==> src/rtl/marco_overlay.sv <==
// marco_overlay: frame border, three stacked boxes with 2x-scaled label and
// separator glyphs, a blinking selection highlight and a 2-stage colour pipe.
module marco_overlay #(
  parameter int          BORDER       = 11,
  parameter int          BOX_X0       = 160,
  parameter int          BOX_W        = 304,
  parameter int          BOX_Y0       = 32,
  parameter int          BOX_PITCH    = 160,
  parameter int          BOX_H        = 96,
  parameter int          THICK        = 16,
  parameter int          LBL_X0       = 96,
  parameter logic [29:0] LBL_CODES    = {5'd7, 5'd6, 5'd5, 5'd4, 5'd3, 5'd2},
  parameter int          SEP_X0       = 256,
  parameter int          SEP_X1       = 352,
  parameter logic [4:0]  SEP_CODE     = 5'b11010,
  parameter int          BLINK_FRAMES = 30,
  parameter logic [11:0] BG_COLOR     = 12'h111
) (
  input  logic       clk,
  input  logic       rst,
  input  logic       video_on,
  input  logic [9:0] pixel_x,
  input  logic [9:0] pixel_y,
  input  logic       frame_start,
  input  logic [1:0] sel,
  input  logic       cfg_we,
  input  logic [1:0] cfg_addr,
  input  logic [11:0] cfg_data,
  output logic [8:0] rom_addr,
  input  logic [7:0] rom_data,
  output logic [3:0] ro,
  output logic [3:0] go,
  output logic [3:0] bo,
  output logic       blink_phase
);

  localparam logic [7:0] BLINK_LAST = 8'(BLINK_FRAMES - 1);

  // Geometry scratch values
  int         px, py, top, gtop;
  logic       in_box, in_inner, in_band, hit;
  logic [4:0] code;
  logic [3:0] row;

  // Stage-1 next values and registers
  logic        vid_d, vid_q;
  logic        border_d, border_q;
  logic        frame_d, frame_q;
  logic        glyph_d, glyph_q;
  logic [1:0]  box_idx_d, box_idx_q;
  logic [2:0]  col_d, col_q;
  logic [11:0] border_col_d, border_col_q;
  logic [11:0] box_col_d, box_col_q;

  // Stage-2 colour
  logic        lit;
  logic [11:0] box_rgb;
  logic [11:0] rgb_d, rgb_q;

  // Control state
  logic [7:0]  blink_cnt_d, blink_cnt_q;
  logic        blink_phase_d, blink_phase_q;
  logic [1:0]  sel_d, sel_q;
  logic [11:0] colreg_d [4];
  logic [11:0] colreg_q [4];

  // Classify the current pixel into border / box frame / glyph cell and form the font address
  always_comb begin
    px        = int'(pixel_x);
    py        = int'(pixel_y);
    top       = 0;
    gtop      = 0;
    in_box    = 1'b0;
    in_inner  = 1'b0;
    in_band   = 1'b0;
    hit       = 1'b0;
    code      = '0;
    row       = '0;
    frame_d   = 1'b0;
    glyph_d   = 1'b0;
    box_idx_d = '0;
    border_d  = (px < 640) && (py < 480) &&
                ((px < BORDER) || (px >= 640 - BORDER) ||
                 (py < BORDER) || (py >= 480 - BORDER));
    for (int k = 0; k < 3; k++) begin
      top      = BOX_Y0 + k * BOX_PITCH;
      gtop     = top + 32;
      in_box   = (px >= BOX_X0) && (px <= BOX_X0 + BOX_W - 1) &&
                 (py >= top) && (py <= top + BOX_H - 1);
      in_inner = (px >= BOX_X0 + THICK) && (px <= BOX_X0 + BOX_W - 1 - THICK) &&
                 (py >= top + THICK) && (py <= top + BOX_H - 1 - THICK);
      in_band  = (py >= gtop) && (py <= gtop + 31);
      hit      = 1'b0;
      for (int j = 0; j < 2; j++) begin
        if (in_band && (px >= LBL_X0 + 32 * j) && (px <= LBL_X0 + 32 * j + 15)) begin
          hit  = 1'b1;
          code = LBL_CODES[(2 * k + j) * 5 +: 5];
        end
      end
      if ((k != 1) && in_band &&
          (((px >= SEP_X0) && (px <= SEP_X0 + 15)) ||
           ((px >= SEP_X1) && (px <= SEP_X1 + 15)))) begin
        hit  = 1'b1;
        code = SEP_CODE;
      end
      if (in_box && !in_inner) begin
        frame_d   = 1'b1;
        box_idx_d = 2'(k);
      end
      if (hit) begin
        glyph_d   = 1'b1;
        box_idx_d = 2'(k);
        row       = 4'((py - gtop) >> 1);
      end
    end
  end

  assign rom_addr = {code, row};

  // Snapshot colour registers at stage 1 so a same-cycle write only affects later pixels
  always_comb begin
    vid_d        = video_on;
    col_d        = pixel_x[3:1];
    border_col_d = colreg_q[0];
    box_col_d    = colreg_q[box_idx_d + 2'd1];
  end

  // Colour register write port
  always_comb begin
    colreg_d = colreg_q;
    if (cfg_we) begin
      colreg_d[cfg_addr] = cfg_data;
    end
  end

  // Blink counter and selection latch advance only at frame boundaries
  always_comb begin
    blink_cnt_d   = blink_cnt_q;
    blink_phase_d = blink_phase_q;
    sel_d         = sel_q;
    if (frame_start) begin
      sel_d = sel;
      if (blink_cnt_q >= BLINK_LAST) begin
        blink_cnt_d   = '0;
        blink_phase_d = ~blink_phase_q;
      end else begin
        blink_cnt_d = blink_cnt_q + 8'd1;
      end
    end
  end

  // Stage-2 colour priority: blanking, edge border, box frame/lit glyph, background
  always_comb begin
    lit     = glyph_q && rom_data[3'd7 - col_q];
    box_rgb = box_col_q;
    if (blink_phase_q && (sel_q == box_idx_q + 2'd1)) begin
      box_rgb = ~box_col_q;
    end
    if (!vid_q) begin
      rgb_d = 12'h000;
    end else if (border_q) begin
      rgb_d = border_col_q;
    end else if (frame_q || lit) begin
      rgb_d = box_rgb;
    end else begin
      rgb_d = BG_COLOR;
    end
  end

  // All state registers with synchronous reset taking priority
  always_ff @(posedge clk) begin
    if (rst) begin
      vid_q         <= 1'b0;
      border_q      <= 1'b0;
      frame_q       <= 1'b0;
      glyph_q       <= 1'b0;
      box_idx_q     <= '0;
      col_q         <= '0;
      border_col_q  <= '0;
      box_col_q     <= '0;
      rgb_q         <= '0;
      blink_cnt_q   <= '0;
      blink_phase_q <= 1'b0;
      sel_q         <= '0;
      colreg_q[0]   <= 12'h604;
      colreg_q[1]   <= 12'h001;
      colreg_q[2]   <= 12'h010;
      colreg_q[3]   <= 12'h100;
    end else begin
      vid_q         <= vid_d;
      border_q      <= border_d;
      frame_q       <= frame_d;
      glyph_q       <= glyph_d;
      box_idx_q     <= box_idx_d;
      col_q         <= col_d;
      border_col_q  <= border_col_d;
      box_col_q     <= box_col_d;
      rgb_q         <= rgb_d;
      blink_cnt_q   <= blink_cnt_d;
      blink_phase_q <= blink_phase_d;
      sel_q         <= sel_d;
      colreg_q      <= colreg_d;
    end
  end

  assign ro          = rgb_q[11:8];
  assign go          = rgb_q[7:4];
  assign bo          = rgb_q[3:0];
  assign blink_phase = blink_phase_q;

endmodule
==> config.mk <==
export PLATFORM = ihp-sg13g2
export DESIGN_NAME = marco_overlay
export DESIGN_NICKNAME = d
export VERILOG_FILES = /design/src/rtl/marco_overlay.sv
export SDC_FILE = /design/constraint.sdc
export NUM_CORES = 1
export LEC_CHECK = 0
export BUFFER_PORTS_ARGS = -buffer_cell sg13g2_buf_2
export CAP_MARGIN = 20
export CORE_UTILIZATION = 35
export DETAILED_ROUTE_END_ITERATION = 8
export PLACE_DENSITY = 0.61
export REMOVE_ABC_BUFFERS = 1
export SLEW_MARGIN = 15
export SYNTH_ARGS = -nofsm -noshare
export SYNTH_HDL_FRONTEND = slang
export SYNTH_SLANG_ARGS = --single-unit
==> constraint.sdc <==
create_clock -name clk -period 3.1 [get_ports clk]
set_clock_uncertainty 0.05 [all_clocks]
set_input_delay 0.155 -clock clk [delete_from_list [all_inputs] [get_ports clk]]
set_output_delay 0.155 -clock clk [all_outputs]
set_load 0.005 [all_outputs]
Word level (Yosys, flattened, before mapping)
Index checks and enable logic that the tools add are counted.
{"block": "totals", "ff_bits": 104, "input_bits": 49, "out_inout_bits": 22, "word_cells": 162}
{"block": "classes", "addsub": 7, "order_cmp": 41, "eq_ne": 1, "mux": 41, "bitwise_logic": 5, "n_reduce_logical": 51}
{"op": "<= comparator 10 x 9 -> 1 bit, second input constant", "count": 9}
{"op": "two-way mux 12 bit", "count": 6}
{"op": "greater-or-equal comparator 10 x 8 -> 1 bit, second input constant", "count": 6}
{"op": "greater-or-equal comparator 10 x 9 -> 1 bit, second input constant", "count": 6}
{"op": "bitwise mux 48 bit", "count": 1}
{"op": "logical AND 1 bit", "count": 41}
{"op": "<= comparator 10 x 7 -> 1 bit, second input constant", "count": 4}
{"op": "two-way mux 5 bit", "count": 6}
{"op": "binary-select mux 12 bit (select 2 bit)", "count": 1}
{"op": "demux 12 bit (select 2 bit)", "count": 1}
{"op": "greater-or-equal comparator 10 x 6 -> 1 bit, second input constant", "count": 2}
{"op": "greater-or-equal comparator 10 x 7 -> 1 bit, second input constant", "count": 2}
{"op": "<= comparator 10 x 8 -> 1 bit, second input constant", "count": 2}
{"op": "less-than comparator 10 x 4 -> 1 bit, second input constant", "count": 2}
{"op": "two-way mux 1 bit", "count": 16}
{"op": "subtractor 5 x 1 -> 5 bit, second input constant", "count": 3}
{"op": "two-way mux 4 bit", "count": 3}
{"op": "inverter 12 bit", "count": 1}
{"op": "greater-or-equal comparator 10 bit, second input constant", "count": 1}
{"op": "less-than comparator 10 bit, second input constant", "count": 1}
{"op": "less-than comparator 10 x 9 -> 1 bit, second input constant", "count": 1}
{"op": "two-way mux 2 bit", "count": 5}
{"op": "adder 8 x 1 -> 8 bit, second input constant", "count": 1}
{"op": "greater-or-equal comparator 8 x 5 -> 1 bit, second input constant", "count": 1}
{"op": "other kinds (14)", "count": 24}

Longest topological paths before layout
{"block": "logic_depth", "ltp_word": 15, "mapped_depth": 9}

Worst setup path after synthesis
Ideal clock, no wire load.
{"block": "synth_timing", "kind": "input -> register", "startpoint": "input pixel_x[7]", "endpoint": "register box_col_q[11]", "setup_time_ps": 128, "t_arrival_ps": 1144, "path_slack_ps": 1778, "cell_stages": 9, "n_path_buf": 3, "cell_sequence": "buf_8 -> and3_1 -> a221oi_1 -> nand3_1 -> or2_2 -> buf_1 -> buf_4 -> a221oi_1 -> nor3_2"}
{"block": "synth_between", "elab_chain_len": 15}
{"element": "start: declaration", "line_no": "22", "text": "input logic [9:0] pixel_x,"}
{"element": "greater-or-equal comparator 10 x 8 -> 1 bit or <= comparator 10 x 9 -> 1 bit (tied branches)", "line_no": "90", "text": "in_inner = (px >= BOX_X0 + THICK) && (px <= BOX_X0 + BOX_W - 1 - THICK) &&"}
{"element": "logical AND 1 bit (2 in a row)", "line_no": "90"}
{"element": "logical AND 1 bit", "line_no": "91", "text": "(py >= top + THICK) && (py <= top + BOX_H - 1 - THICK);"}
{"element": "logical NOT 1 bit", "line_no": "106", "text": "if (in_box && !in_inner) begin"}
{"element": "logical AND 1 bit", "line_no": "106"}
{"element": "two-way mux 1 bit", "line_no": "106"}
{"element": "two-way mux 2 bit", "line_no": "110", "text": "if (hit) begin"}
{"element": "two-way mux 2 bit", "line_no": "106"}
{"element": "two-way mux 2 bit (*)", "line_no": "110"}
{"element": "adder 2 x 1 -> 2 bit (*)", "line_no": "125", "text": "box_col_d = colreg_q[box_idx_d + 2'd1];"}
{"element": "inverter 2 -> 3 bit (not written as such) (*)", "line_no": "125"}
{"element": "binary-select mux 12 bit (select 2 bit) (*)", "line_no": "125"}
{"element": "two-way mux 12 bit (not written as such) (*) (2 in a row)", "line_no": "125"}
{"element": "end signal: assignment", "line_no": "197", "text": "box_col_q <= box_col_d;"}
{"element": "end: declaration", "line_no": "53", "text": "logic [11:0] box_col_d, box_col_q;"}
Every way passes the cells marked *; elsewhere a longest branch is shown, timed or not. The select of a mux whose other input is x is not followed.
A chain may end at the register's enable or synchronous reset.

Worst setup path in the final report
{"block": "layout_timing", "startpoint": "input pixel_y[6]", "endpoint": "output rom_addr[1]"}
{"block": "layout_between", "elab_chain_len": 10}
{"element": "start: declaration", "line_no": "23", "text": "input logic [9:0] pixel_y,"}
{"element": "greater-or-equal comparator 10 x 7 -> 1 bit or <= comparator 10 x 7 -> 1 bit (tied branches)", "line_no": "92", "text": "in_band = (py >= gtop) && (py <= gtop + 31);"}
{"element": "logical AND 1 bit", "line_no": "92"}
{"element": "logical AND 1 bit (2 in a row)", "line_no": "95", "text": "if (in_band && (px >= LBL_X0 + 32 * j) && (px <= LBL_X0 + 32 * j + 15)) begin"}
{"element": "two-way mux 1 bit (2 in a row)", "line_no": "95"}
{"element": "two-way mux 1 bit", "line_no": "100", "text": "if ((k != 1) && in_band &&"}
{"element": "two-way mux 4 bit (2 in a row)", "line_no": "110"}
{"element": "two-way mux 4 bit (*)", "line_no": "110"}
{"element": "end: declaration", "line_no": "29", "text": "output logic [8:0] rom_addr,"}
Every way passes the cells marked *; elsewhere a longest branch is shown, timed or not.

==> out/qor.csv <==
metric;value;unit
grt_max_degree;17;
final_nets;776;
seq_area;0.00495;sq mm
clkLatencyLatePin;300;ps
synth_flop_cell;dfrbpq_1;
nWellTaps;0;
wl_per_cell;21.5;um
grt_remaining_overflow;0;
crit_arrival;1370;ps
crit_top_cell;buf_2;
cts_tree;done;
io_pins;71;
cp.required;2890;ps
tightest_slew;306;ps
multi_input_area;0.00376;sq mm
ant_nets;0;
critPathBufInv;3;
netlist_area;0.00914;sq mm
path_cells;buf_2, buf_1, nor2b_1, a22oi_1, or3_1, nor3_1, or2_1, and2_1, buf_2;
ys_types;32;
cts_setup_buffers;0;
htreeDepth;4;
gp_congestion;0.476;
synth_cells;537;
vias;3909;
start_util;35.7;%
crit_slowest_cell;or2_1;
peakVddDrop;4780;uV
setup_viol;0;
drv_slew;0;
slew_headroom;87.8;%
hold_viol;0;
cap_violations;0;
drtIter0Drc;149;
drive_gt1_share;13.2;%
ys_top_cells_by_area;dfrbpq_1 (54%), nand2_1 (8.5%), a21oi_1 (5.3%);
cp-start-kind;input pin;
cts_buffer_depth;2;
clk_pin_slew;30;ps
die_area;0.0387;sq mm
holdCritPathClass;in -> reg;
syn_area_per_cell;17.0;sq um
yosysTopAreaCellShare;54.1;%
ys_ff_latch;101;
yosysWarnings;1;
num_antenna_cells;0;
synth.most_common_cell;nand2_1;
rows;42;
p_per_area;278;mW/mm^2
fin_crit;1570;ps
coreArea;0.0256;sq mm
critPathMaxFanout;8;
hpwl;12.8;mm
fill_cells;1568;
leakagePower;944;nW
crit_type;in -> out;
cts.sinks;101;
fmax;635;MHz
syn_to_final_growth;23.5;%
violations;max-fanout violations;
grt_usage;5.71;%
fin_crit_sh;50.8;%
wl;15.8;mm
worst_setup_path_end_kind;output pin;
cp_top_family;simple AND/OR/NAND/NOR gates;
cts_buffers;17;
finalWorstSetupSlack;1530;ps
drc;0;
synthTopCellsByCount;nand2_1 (107), dfrbpq_1 (101), a21oi_1 (53), nor2_1 (33), buf_1 (31);
dpl_worst_slack;1300;ps
firstDrtPassIters;4;
die_w;197;um
rsz0062_at_grt;no;
drv_fanout;1;
critPathMaxStageDelay;190;ps
io_buffer_count;70;
first_global_vias;4088;
synth-seq-area-share;54.1;%
antenna_found_initial;0;
root_buffer;buf_8;
outcome;finished with violations;
synth_top_area_cell;dfrbpq_1;
drt-vias-per-instance;5.31;
fin_tns_setup;0;ps
p_total;0.00314;W
fp.dieH;197;um
grt_pass1_wl;25.8;mm
[final timing paths]
| kind | to | cells past startpoint | start | slack (ps) |
|---|---|---|---|---|
| hold reg to reg | border_col_q[11]$_SDFF_PP0_ | 1 | border_col_d[11]$_SDFFE_PP0P_ | 220 |
| setup / recovery | rom_addr[1] | 9 | pixel_y[6] | 1530 |
| setup reg to reg | rgb_q[3]$_SDFF_PP0_ | 7 | col_q[2]$_SDFF_PP0_ | 1770 |
| hold / removal | colreg_q[13]$_SDFFE_PP0P_ | 3 | cfg_data[1] | 10 |
[routing by layer]
layer / GRT usage [%] / up-vias / wire (um)
Metal1: - / 2169 / -
Metal2: 15.0 / 1698 / 9160
Metal3: 8.56 / 42 / 6530
Metal4: 0 / 0 / 156
Metal5: 0 / - / 0
[cells in the final DEF, fill, tap and decap left out]
master and instances:
buf_8 1, nor3_2 9, nand2_1 107, nor2b_1 26
or3_1 3, or2_2 1, buf_2 70, nor4_1 3
a221oi_1 18, inv_1 20, a21oi_1 53, o21ai_1 17
buf_1 36, nand3_1 8, a21o_1 3, mux4_1 2
tiehi 101, xnor2_1 5, nand4_1 3, or2_1 13
a22oi_1 6, dfrbpq_1 101, and3_1 4, mux2_1 10
nor3_1 6, and2_1 23, nand3b_1 4, xor2_1 18
dlygate4sd3_1 6, nor2_1 33, nand2b_1 9, and4_1 1
buf_16 16
[cells by family (layout without fill, tap and decap cells)]
family	count (synthesis)	in the layout	share of synthesized area, %
XOR/XNOR	23	23	3.65
multiplexers	12	12	2.82
AND/OR/NAND/NOR	253	253	23.7
buffers and inverters	50	149	4.74
flip-flops	101	101	54.1
other	1	101	0.0794
AO/OA/AOI/OAI	97	97	10.9
[through the flow]
step	hold WS, ps	utilization (%)	area (sq um)	std cells
2_1_floorplan	158	-	9490	596
3_3_place_gp	211	40.5	10400	702
3_5_place_dp	212	40.5	10400	702
4_1_cts	0.150	44.1	11300	736
5_1_grt	7.04	44.1	11300	736
6_report	11.8	44.1	11300	736
[sequential cells by signal (all words and copies together), names as in the netlist, 2 cells and up]
| signal | cells |
|---|---|
| colreg_q | 36 |
| border_col_d | 12 |
| border_col_q | 12 |
| box_col_q | 12 |
| rgb_q | 12 |
| blink_cnt_q | 5 |
| col_q | 3 |
| box_idx_q | 2 |
| sel_q | 2 |
[power by group]
part	internal [W]	switching (W)
clock	0.000783	0.000383
combinational	0.0000704	0.0000936
sequential	0.00180	0.0000127
total	0.00265	0.000489
[worst register-to-register path, delay by kind of cell, from the launching register on]
| kind | cells | stage delay, ps |
|---|---|---|
| multiplexers | 2 | 320 |
| AND/OR/NAND/NOR | 2 | 260 |
| AO/OA/AOI/OAI | 2 | 200 |
| flip-flops | 1 | 190 |
| buffers and inverters | 1 | 170 |
[layout make-up]
type                    count  area share (%)
clock buffers              17            6.64
tie cells                 101            6.49
multi-input cells         385            33.3
flip-flops and latches    101            43.8
clock inverters            11           0.530
inverters                   9           0.434
repair buffers            112            8.81
[repair_timing]
action                    CTS  global route
gates resized for setup     0             0
hold buffers                6             0
hold endpoints to repair    6             0
(Power assumes the default switching activity.)
